## config.mk

```make
export PLATFORM = ihp-sg13g2
export DESIGN_NAME = pip_stage_elastic
export DESIGN_NICKNAME = d
export VERILOG_FILES = /design/src/rtl/pip_stage_elastic.sv
export SDC_FILE = /design/constraint.sdc
export NUM_CORES = 1
export LEC_CHECK = 0
export BUFFER_PORTS_ARGS = -buffer_cell sg13g2_buf_2
export CAP_MARGIN = 10
export CORE_AREA = 18 18 184 187
export CTS_CLUSTER_SIZE = 7
export DETAILED_ROUTE_END_ITERATION = 7
export DIE_AREA = 0 0 202 205
export PLACE_DENSITY = 0.55
export SLEW_MARGIN = 5
export SYNTH_ARGS = -nofsm -noshare
export SYNTH_HDL_FRONTEND = slang
export SYNTH_SLANG_ARGS = --single-unit
export TNS_END_PERCENT = 50
```

## constraint.sdc

```tcl
create_clock -name clk -period 1.4 [get_ports clk]
set_clock_uncertainty 0.15 [all_clocks]
set_input_delay 0.07 -clock clk [delete_from_list [all_inputs] [get_ports clk]]
set_output_delay 0.07 -clock clk [all_outputs]
set_load 0.01 [all_outputs]
```

## src/rtl/pip_stage_elastic.sv

```systemverilog
// pip_stage_elastic
//   Elastic pipeline-stage register with a 2-entry skid buffer. It sits
//   between two pipeline stages. The caller packs the fields into in_data
//   and in_ctrl.
//   The main register M drives the outputs. The skid register S catches the
//   entry that arrives in the cycle after the downstream stage stalls.
//   in_ready comes straight from a flop, so there is no combinational path
//   from out_ready to in_ready.
//
// Ports
//   clk, rst          clock; synchronous active-high reset
//   flush             synchronous squash of every held entry
//   in_valid/in_ready upstream handshake
//   in_data/in_ctrl   upstream payload
//   out_valid/ready   downstream handshake
//   out_data/out_ctrl head payload; out_ctrl reads 0 while out_valid=0
//   occ               number of entries held (0..2)
//   stall_cnt         saturating count of cycles with out_valid & ~out_ready
//   bubble_cnt        saturating count of cycles with ~out_valid
module pip_stage_elastic #(
  parameter int DW    = 16,
  parameter int CW    = 5,
  parameter int CNT_W = 16
) (
  input  logic             clk,
  input  logic             rst,
  input  logic             flush,
  input  logic             in_valid,
  output logic             in_ready,
  input  logic [DW-1:0]    in_data,
  input  logic [CW-1:0]    in_ctrl,
  output logic             out_valid,
  input  logic             out_ready,
  output logic [DW-1:0]    out_data,
  output logic [CW-1:0]    out_ctrl,
  output logic [1:0]       occ,
  output logic [CNT_W-1:0] stall_cnt,
  output logic [CNT_W-1:0] bubble_cnt
);

  // State encoding is {s_v, m_v}, so the valid bits are plain state bits.
  typedef enum logic [1:0] {
    ST_EMPTY = 2'b00,
    ST_ONE   = 2'b01,
    ST_FULL  = 2'b11
  } state_t;

  localparam logic [CNT_W-1:0] CNT_MAX = '1;
  localparam logic [CNT_W-1:0] CNT_ONE = {{(CNT_W-1){1'b0}}, 1'b1};

  state_t           state_q, state_d;
  logic [DW-1:0]    m_data_q, m_data_d, s_data_q, s_data_d;
  logic [CW-1:0]    m_ctrl_q, m_ctrl_d, s_ctrl_q, s_ctrl_d;
  logic [CNT_W-1:0] stall_cnt_q, stall_cnt_d, bubble_cnt_q, bubble_cnt_d;

  logic m_v, s_v, in_fire, out_fire;

  assign m_v      = state_q[0];
  assign s_v      = state_q[1];
  assign in_ready = ~s_v;
  assign in_fire  = in_valid & in_ready;
  assign out_fire = m_v & out_ready;

  assign out_valid  = m_v;
  assign out_data   = m_data_q;
  assign out_ctrl   = m_ctrl_q & {CW{m_v}};  // a bubble presents as a NOP
  assign occ        = {1'b0, m_v} + {1'b0, s_v};
  assign stall_cnt  = stall_cnt_q;
  assign bubble_cnt = bubble_cnt_q;

  always_comb begin
    state_d  = state_q;
    m_data_d = m_data_q;
    m_ctrl_d = m_ctrl_q;
    s_data_d = s_data_q;
    s_ctrl_d = s_ctrl_q;

    if (flush) begin
      // Flush also discards an entry that is accepted in the same cycle.
      state_d  = ST_EMPTY;
      m_data_d = '0;
      m_ctrl_d = '0;
      s_data_d = '0;
      s_ctrl_d = '0;
    end else begin
      case (state_q)
        ST_EMPTY: begin
          if (in_fire) begin
            state_d  = ST_ONE;
            m_data_d = in_data;
            m_ctrl_d = in_ctrl;
          end
        end
        ST_ONE: begin
          if (in_fire && out_fire) begin
            m_data_d = in_data;
            m_ctrl_d = in_ctrl;
          end else if (in_fire) begin
            state_d  = ST_FULL;
            s_data_d = in_data;
            s_ctrl_d = in_ctrl;
          end else if (out_fire) begin
            state_d = ST_EMPTY;
          end
        end
        ST_FULL: begin
          // S holds its stale contents after it drains; s_v is what matters.
          if (out_fire) begin
            state_d  = ST_ONE;
            m_data_d = s_data_q;
            m_ctrl_d = s_ctrl_q;
          end
        end
        default: state_d = ST_EMPTY;
      endcase
    end
  end

  // The counters look at the state before the edge, flush cycles included.
  always_comb begin
    stall_cnt_d  = stall_cnt_q;
    bubble_cnt_d = bubble_cnt_q;
    if (m_v && !out_ready && (stall_cnt_q != CNT_MAX))
      stall_cnt_d = stall_cnt_q + CNT_ONE;
    if (!m_v && (bubble_cnt_q != CNT_MAX))
      bubble_cnt_d = bubble_cnt_q + CNT_ONE;
  end

  always_ff @(posedge clk) begin
    if (rst) begin
      state_q      <= ST_EMPTY;
      m_data_q     <= '0;
      m_ctrl_q     <= '0;
      s_data_q     <= '0;
      s_ctrl_q     <= '0;
      stall_cnt_q  <= '0;
      bubble_cnt_q <= '0;
    end else begin
      state_q      <= state_d;
      m_data_q     <= m_data_d;
      m_ctrl_q     <= m_ctrl_d;
      s_data_q     <= s_data_d;
      s_ctrl_q     <= s_ctrl_d;
      stall_cnt_q  <= stall_cnt_d;
      bubble_cnt_q <= bubble_cnt_d;
    end
  end

endmodule

```

==> results of run 1 <==
## layout make-up
cell class                      instances  area share, %
Clock inverter                          4          0.221
Multi-Input combinational cell        313           31.1
Tie cell                               76           5.59
Timing Repair Buffer                  163           16.6
Clock buffer                           17           7.59
Inverter                               21           1.16
Sequential cell                        76           37.8
## metal layers
metal	part of all wire [%]	wire length, µm	GRT usage [%]	up-vias
Metal2	56	8580	13.1	1532
Metal5	0.15	23	0	-
Metal3	44	6700	8.44	20
Metal1	-	-	-	1934
Metal4	0.36	56	0	3
## cell families after synthesis
group                  synth area share [%]
other                                 0.103
flip-flops                             52.6
buffers and inverters                  4.18
XOR/XNOR                              0.410
multiplexers                           8.46
AO/OA/AOI/OAI                          6.23
AND/OR/NAND/NOR                        28.0
## placed cells by master, fill, tap and decap left out, types with 2 or more instances in the layout
cell type	netlist	routed
a21oi_1	34	34
a221oi_1	2	2
a22oi_1	2	2
and2_1	8	8
and3_1	2	2
and4_1	5	5
buf_1	23	43
buf_16	0	16
buf_2	0	90
buf_8	0	4
dfrbpq_1	76	75
dlygate4sd3_1	0	26
inv_1	21	25
mux2_1	33	33
nand2_1	54	53
nand2b_1	3	3
nand3_1	13	13
nand3b_1	2	2
nand4_1	6	6
nor2_1	68	68
nor2b_1	10	10
nor3_1	43	42
nor3_2	1	2
nor4_1	6	6
o21ai_1	9	9
or2_1	3	2
or3_1	4	2
or3_2	0	2
tiehi	1	76
xor2_1	2	2
## power groups by stage
| stage | Clock, mW | Sequential (mW) | Combinational, mW |
|---|---|---|---|
| 4_1_cts | 2.51 | 3.00 | 0.282 |
| 3_3_place_gp | 0 | 3.03 | 0.234 |
| 5_1_grt | 2.61 | 3.00 | 0.321 |
| 3_5_place_dp | 0 | 3.03 | 0.237 |
| 6_report | 2.46 | 3.00 | 0.284 |
| 2_1_floorplan | 0 | 3.03 | 0.125 |
## worst max-delay path: stages
cell and delay (ns):
dlygate4sd3_1 0.36, buf_2 0.11, or2_2 0.22, buf_1 0.13, a21oi_1 0.08, dlygate4sd3_1 0.38
## path summary, 6_finish.rpt
path                       from             end  slack, ns  depth (start not counted)
setup / recovery            rst      state_q[0]       0.06                          6
hold / removal      s_data_q[0]     s_data_q[0]       0.14                          2
setup reg to reg  bubble_cnt[4]  bubble_cnt[12]       0.10                          4
hold reg to reg     s_data_q[0]     s_data_q[0]       0.14                          2
## per-stage QoR
step	setup TNS, ns	worst slack, ns	utilization [%]
6_report	0	0.0649	35.8
4_1_cts	-0.0178	-0.0178	35.6
3_5_place_dp	0	0.0121	31.3
5_1_grt	-0.0733	-0.0262	35.8
2_1_floorplan	0	0.0426	-
3_3_place_gp	0	0.0280	31.3
## flip-flops by register name, indices dropped and copies added (netlist names)
signal and flops:
out_data 16, s_data_q 16, m_ctrl_q 5, stall_cnt 16, bubble_cnt 16, state_q 2
s_ctrl_q 5
## repair_timing
item,CTS,global route
hold buffers,25,1
setup buffers,0,3
pin swaps,0,1
setup endpoints to repair,4,27
endpoints found under the hold margin,50,2
resized for setup,2,8
==> metrics.txt, run 1 <==
TritonCTS buffer count=17; CTS tree=built; register area share after synthesis=52.6%; via count=3489; share of layout cells above drive strength 1=17.9%; commonest cells in the netlist=dfrbpq_1 (76), nor2_1 (68), nand2_1 (54); Root Buffer=buf_8; min-delay worst type=reg2reg; DRC=0; Reg area=3720 µm²; # placed instances=620; Avg Inst Size Synth=16.3 µm²; Achievable Freq=roughly 750 MHz; Worst Setup Path Type=in2reg; top_reg_cell synth=dfrbpq_1; most common cell in the netlist=dfrbpq_1; total wire length=15400 µm; GP Congestion=0.504; GRT Overall Usage=5.24%; Hold Fails Final Rpt=0; FF+latch count, synth=76; pin count of the biggest net entering global routing=17; Vias/cell=5.21; WHS=about 0.14 ns; Worst-Margin Slew=0.303 ns; initial antenna violation count=0; Min Clock Period, post-route=between 1 and 1.5 ns; startpoint types=input port; Req. time, crit path=1.43 ns; synth top area cells=dfrbpq_1 (53%), mux2_1 (8.5%), nor2_1 (7.0%), nand2_1 (5.5%), nor3_1 (5.5%); yosys warns=1; Post-Syn Instances=435; nets=694; first-pass GRT wire length=24600 µm; Pint=around 4.8 mW; Pwr per Cell Area=582 nW/µm²; initial core utilization=25.7%; drt first pass iters=4; clock-pin slew on the worst setup and hold paths=0.03 ns; placed instance area=8620 µm²; Worst Setup End Kind=register; clock sink count=76; share of the synthesized area in the top cell type=52.6%; row count=44; RSZ-0062 raised after global routing=yes; Mapped Area=7080 µm²; Finished Layout Cells=670; die area=41400 µm²; leading area contributor after synthesis=dfrbpq_1; Area Growth Syn to Fin=39.4%; IO buf count=82; Design Power=5.75 mW; Peak supply drop=6790 µV; # fillers=1806; GRT overflow=0; IO Pins=83; Core ar.=27500 µm²; H-tree Lvls=4; violated checks=fanout limit; diodes inserted=0; max cap viols=0; Distinct cells, synth=29; Comb power frac=4.9%; Arrival @ worst endpoint=1.36 ns; post-detailed-route count of antenna-violating nets=0; # Taps=0; crit share post-route=95.4%; CTS max path bufs=2; Die Wd=202 µm; initial DRC count=92; Die Ht=between 200 and 250 µm; crit path max fanout=8; status=complete, but fails checks; Post-DP HPWL=about 12000 µm; register share of total power=52.3%; Sw Share=15.7%; footprint of the multi-input gates=3070 µm²; Max Transition Viols Final=0; relative slew slack=87.9%; drt wl/cell=22.9 µm; NetSw=902 µW; Skew-Pair Late Insertion Delay=0.30 ns; final instance area=9870 µm²; Clock power frac=between 40% and 50%; leak pwr=approximately 1200 nW; Final Setup Violations=0; max-fanout violation count=1; vias in the first global route=3857
(Power assumes the default switching activity.)
==> inputs of run 2 (changes only) <==
- PLACE_DENSITY: 0.55 -> 0.49
==> metrics.txt, run 2 (synthesis gave the netlist of run 1 again) <==
status=complete, but fails checks; violated checks=fanout limit; GP Congestion=0.506; row count=44; crit path max fanout=8; startpoint types=input port; NetSw=891 µW; IO buf count=82; DRC=0; Pint=about 4.8 mW; Core ar.=27500 µm²; Vias/cell=just over 5; Arrival @ worst endpoint=1.37 ns; IO Pins=83; Crit path top cell by count=dlygate4sd3_1; Sw Share=15.5%; Die Ht=205 µm; # Taps=0; initial DRC count=119; Final Setup Violations=0; Finished Layout Cells=approximately 670; pin count of the biggest net entering global routing=17; total wire length=15000 µm; Clock power frac=about 43%; first-pass GRT wire length=around 24000 µm; Hold Fails Final Rpt=0; crit share post-route=95.6%; H-tree Lvls=4; Post-DP HPWL=11900 µm; nets=about 700; clock-pin slew on the worst setup and hold paths=0.03 ns; relative slew slack=89.1%; # fillers=1800; RSZ-0062 raised after global routing=yes; Root Buffer=buf_8; commonest non-fill, non-tap cell in the layout=buf_2; GRT Overall Usage=5.10%; share of layout cells above drive strength 1=17.8%; # placed instances=622; Worst-Margin Slew=0.273 ns; Reg area=~3700 µm²; max cap viols=0; GRT overflow=0; initial antenna violation count=0; Worst Setup End Kind=register; clock sink count=76; Pwr per Cell Area=around 580 nW/µm²; slowest stage delay, CP=0.38 ns; Achievable Freq=747 MHz; CTS tree=built; via count=about 3400; initial core utilization=25.7%; Critical Path Slowest Stage Cell=dlygate4sd3_1; CP Cell Sequence=dlygate4sd3_1, buf_2, or2_1, buf_8, buf_1, a21oi_1, dlygate4sd3_1; post-detailed-route count of antenna-violating nets=0; CTS max path bufs=2; drt wl/cell=22.3 µm; Req. time, crit path=1.43 ns; Comb power frac=about 5.0%; min-delay worst type=in2reg; Design Power=5.74 mW; Area Growth Syn to Fin=40.4%; Min Clock Period, post-route=1.34 ns; most frequent cells in the layout=buf_2 (93), dfrbpq_1 (76), tiehi (76), nor2_1 (68), nand2_1 (54); footprint of the multi-input gates=3050 µm²; Max Transition Viols Final=0; Skew-Pair Late Insertion Delay=a little under 0.3 ns; Peak supply drop=just under 8000 µV; die area=41400 µm²; diodes inserted=0; vias in the first global route=3710; leak pwr=1150 nW; Die Wd=202 µm; drt first pass iters=4; Worst Setup Path Type=in2reg; register share of total power=a little over half; TritonCTS buffer count=17; max-fanout violation count=1
## run 2: worst max-delay path: cells and delay by family
family                 cells  cell delay (ns)
AOI/OAI and AO/OA          1             0.09
and+or+nand+nor            1             0.14
buffers and inverters      5             1.07
## run 2: power by group through the flow
| stage | Sequential [mW] | Clock, mW | Combinational [mW] |
|---|---|---|---|
| 3_5_place_dp | 3.03 | 0 | 0.243 |
| 5_1_grt | 3.01 | 2.60 | 0.328 |
| 4_1_cts | 3.00 | 2.51 | 0.292 |
| 3_3_place_gp | 3.03 | 0 | 0.241 |
| 2_1_floorplan | 3.03 | 0 | 0.125 |
| 6_report | 3.00 | 2.45 | 0.289 |
## run 2: final cells by class
type / count / area share [%]
clock buffers: 17 / 7.54
clock inverters: 4 / 0.219
inverters: 21 / 1.15
multi-input cells: 313 / 30.7
flip-flops and latches: 76 / 37.5
tie cells: 76 / 5.55
repair buffers: 167 / 17.3
## run 2: path summary, 6_finish.rpt
path / startpoint / to / slack [ns] / cells after the start
worst max-delay path: flush / state_q[0] / 0.06 / 7
worst min-delay path: rst / s_ctrl_q[3] / 0.04 / 5
worst max register to register: bubble_cnt[0] / bubble_cnt[11] / 0.08 / 4
worst min register to register: s_ctrl_q[3] / s_ctrl_q[3] / 0.15 / 2
## run 2: layer usage
metal	track usage [%]	part of all wire (%)	wire length, µm	vias up
Metal1	-	-	-	1938
Metal2	12.4	53	7980	1482
Metal3	8.46	46	6960	18
Metal4	0	0.43	64	0
Metal5	0	0	0	-
## run 2: timing repair
item | in CTS | in global routing
hold endpoints to repair | 55 | 0
setup buffers | 0 | 3
resized for setup | 0 | 2
endpoints found under the setup margin | 0 | 11
hold buffers | 28 | 0
## run 2: per-stage QoR
step	utilization, %	TNS, ns	setup WS (ns)	cell area, µm²	hold WS (ns)
final	36.1	0	0.0616	9930	0.0362
after global routing	36.1	-0.0401	-0.0193	9930	0.0520
after CTS	35.9	0	0.0507	9890	0.0317
after detailed placement	31.5	0	0.0635	8670	0.102
after global placement	31.5	0	0.0796	8670	0.102
after floorplan	-	0	0.0426	7620	0.0258
==> inputs of run 3 (changes only) <==
- BUFFER_PORTS_ARGS: -buffer_cell sg13g2_buf_2 -> -buffer_cell sg13g2_buf_4
==> metrics.txt, run 3 (synthesis gave the netlist of run 1 again) <==
post-detailed-route count of antenna-violating nets=0; # Taps=0; slowest stage delay, CP=0.25 ns; slack of the critical path=0.0922 ns; relative slew slack=89.2%; Critical Path Slowest Stage Cell=or3_1; RSZ-0062 raised after global routing=yes; crit share post-route=93.4%; CTS tree=built; Max Transition Viols Final=0; IO Pins=between 80 and 90; Area Growth Syn to Fin=45.7%; CP Cell Sequence=nand3b_1, or3_1, nor4_1, mux2_1; Root Buffer=buf_8; clock-pin slew on the worst setup and hold paths=0.03 ns; Final Setup Violations=0; max cap viols=0; GP Congestion=0.502; Req. time, crit path=1.43 ns; initial DRC count=143; IO buf count=82; status=complete, but fails checks; first-pass GRT wire length=approximately 25000 µm; pin count of the biggest net entering global routing=17; drt first pass iters=4; crit path max fanout=6; GRT Overall Usage=5.29%; Die Ht=between 200 and 250 µm; initial antenna violation count=0; Hold Fails Final Rpt=0; WP buf/inv=0; # placed instances=615; Min Clock Period, post-route=about 1.3 ns; CTS max path bufs=2; Vias/cell=approximately 5.2; setup_tns=0 ns; row count=44; min-delay worst type=reg2reg; DRC=0; Worst-Margin Slew=0.270 ns; via count=between 3000 and 4000; vias in the first global route=3707; initial core utilization=approximately a quarter; Skew-Pair Late Insertion Delay=0.30 ns; max-fanout violation count=1; final instance area=between 10000 and 15000 µm²; Pwr per Cell Area=561 nW/µm²; share of layout cells above drive strength 1=18.8%; placed instance area=9040 µm²; Finished Layout Cells=666; Post-DP HPWL=12200 µm; Post-Place Worst Slack=about 0.03 ns; Core ar.=27500 µm²; Top Family by Delay on Critical Path=simple AND/OR/NAND/NOR gates; leak pwr=1140 nW; Finished Core Util=37.4%; die area=41400 µm²; Worst Setup Path Type=reg2reg; Achievable Freq=765 MHz; clock sink count=76; Worst Setup End Kind=register; drt wl/cell=23.2 µm; H-tree Lvls=4; Arrival @ worst endpoint=1.34 ns; Die Wd=202 µm; most frequent cells in the layout=buf_4 (91), dfrbpq_1 (76), tiehi (76), nor2_1 (68), nand2_1 (53); startpoint types=register; nets=690; TritonCTS buffer count=17; Peak supply drop=6360 µV; GRT overflow=0; diodes inserted=0; violated checks=fanout limit; commonest non-fill, non-tap cell in the layout=buf_4; total wire length=~15000 µm
[run 3: cell types whose count changed in the layout (fill, tap and decap cells not counted), sizes merged]
cell,previous run,this run
buf,156,150
dlygate4sd3,28,26
[run 3: path summary, 6_finish.rpt]
kind	start	cells after the start	to	slack [ns]
setup reg to reg	bubble_cnt[4]	4	bubble_cnt[11]	0.09
hold reg to reg	s_data_q[8]	2	s_data_q[8]	0.14
setup / recovery	bubble_cnt[4]	4	bubble_cnt[11]	0.09
hold / removal	s_data_q[8]	2	s_data_q[8]	0.14
[run 3: routing by layer]
metal | part of all wire, % | GRT usage, % | wire length, µm
Metal5 | 0 | 0 | 0
Metal4 | 0.73 | 0 | 112
Metal3 | 45 | 8.42 | 6940
Metal2 | 54 | 13.3 | 8380
[run 3: what timing repair did]
item                       4_1_cts  5_1_grt
hold buffers                    26        0
hold endpoints to repair        52        0
setup endpoints to repair        0       28
setup buffers                    0        4
gates resized for setup          0        7
[run 3: per-stage QoR]
stage,power [mW],hold slack [ns]
2_1_floorplan,3.16,0.0258
3_3_place_gp,3.29,0.0959
3_5_place_dp,3.30,0.0978
4_1_cts,5.85,0.144
5_1_grt,5.97,0.152
6_report,5.79,0.143
[run 3: worst reg2reg max path, stage delays in order (launching register included)]
cell	delay, ns
dfrbpq_1	0.24
nand3b_1	0.17
or3_1	0.25
nor4_1	0.19
mux2_1	0.20
[run 3: layout make-up]
class                           count  area [µm²]
Sequential cell                    76        3720
Fill cell                        1778       17200
Timing Repair Buffer              159        2070
Clock buffer                       17         749
Clock inverter                      4        21.8
Multi-Input combinational cell    313        3080
Inverter                           21         114
Tie cell                           76         552
[run 3: power by group]
group	internal [mW]	switching, mW
sequential	2.99	0.0167
clock	1.72	0.752
combinational	0.164	0.147
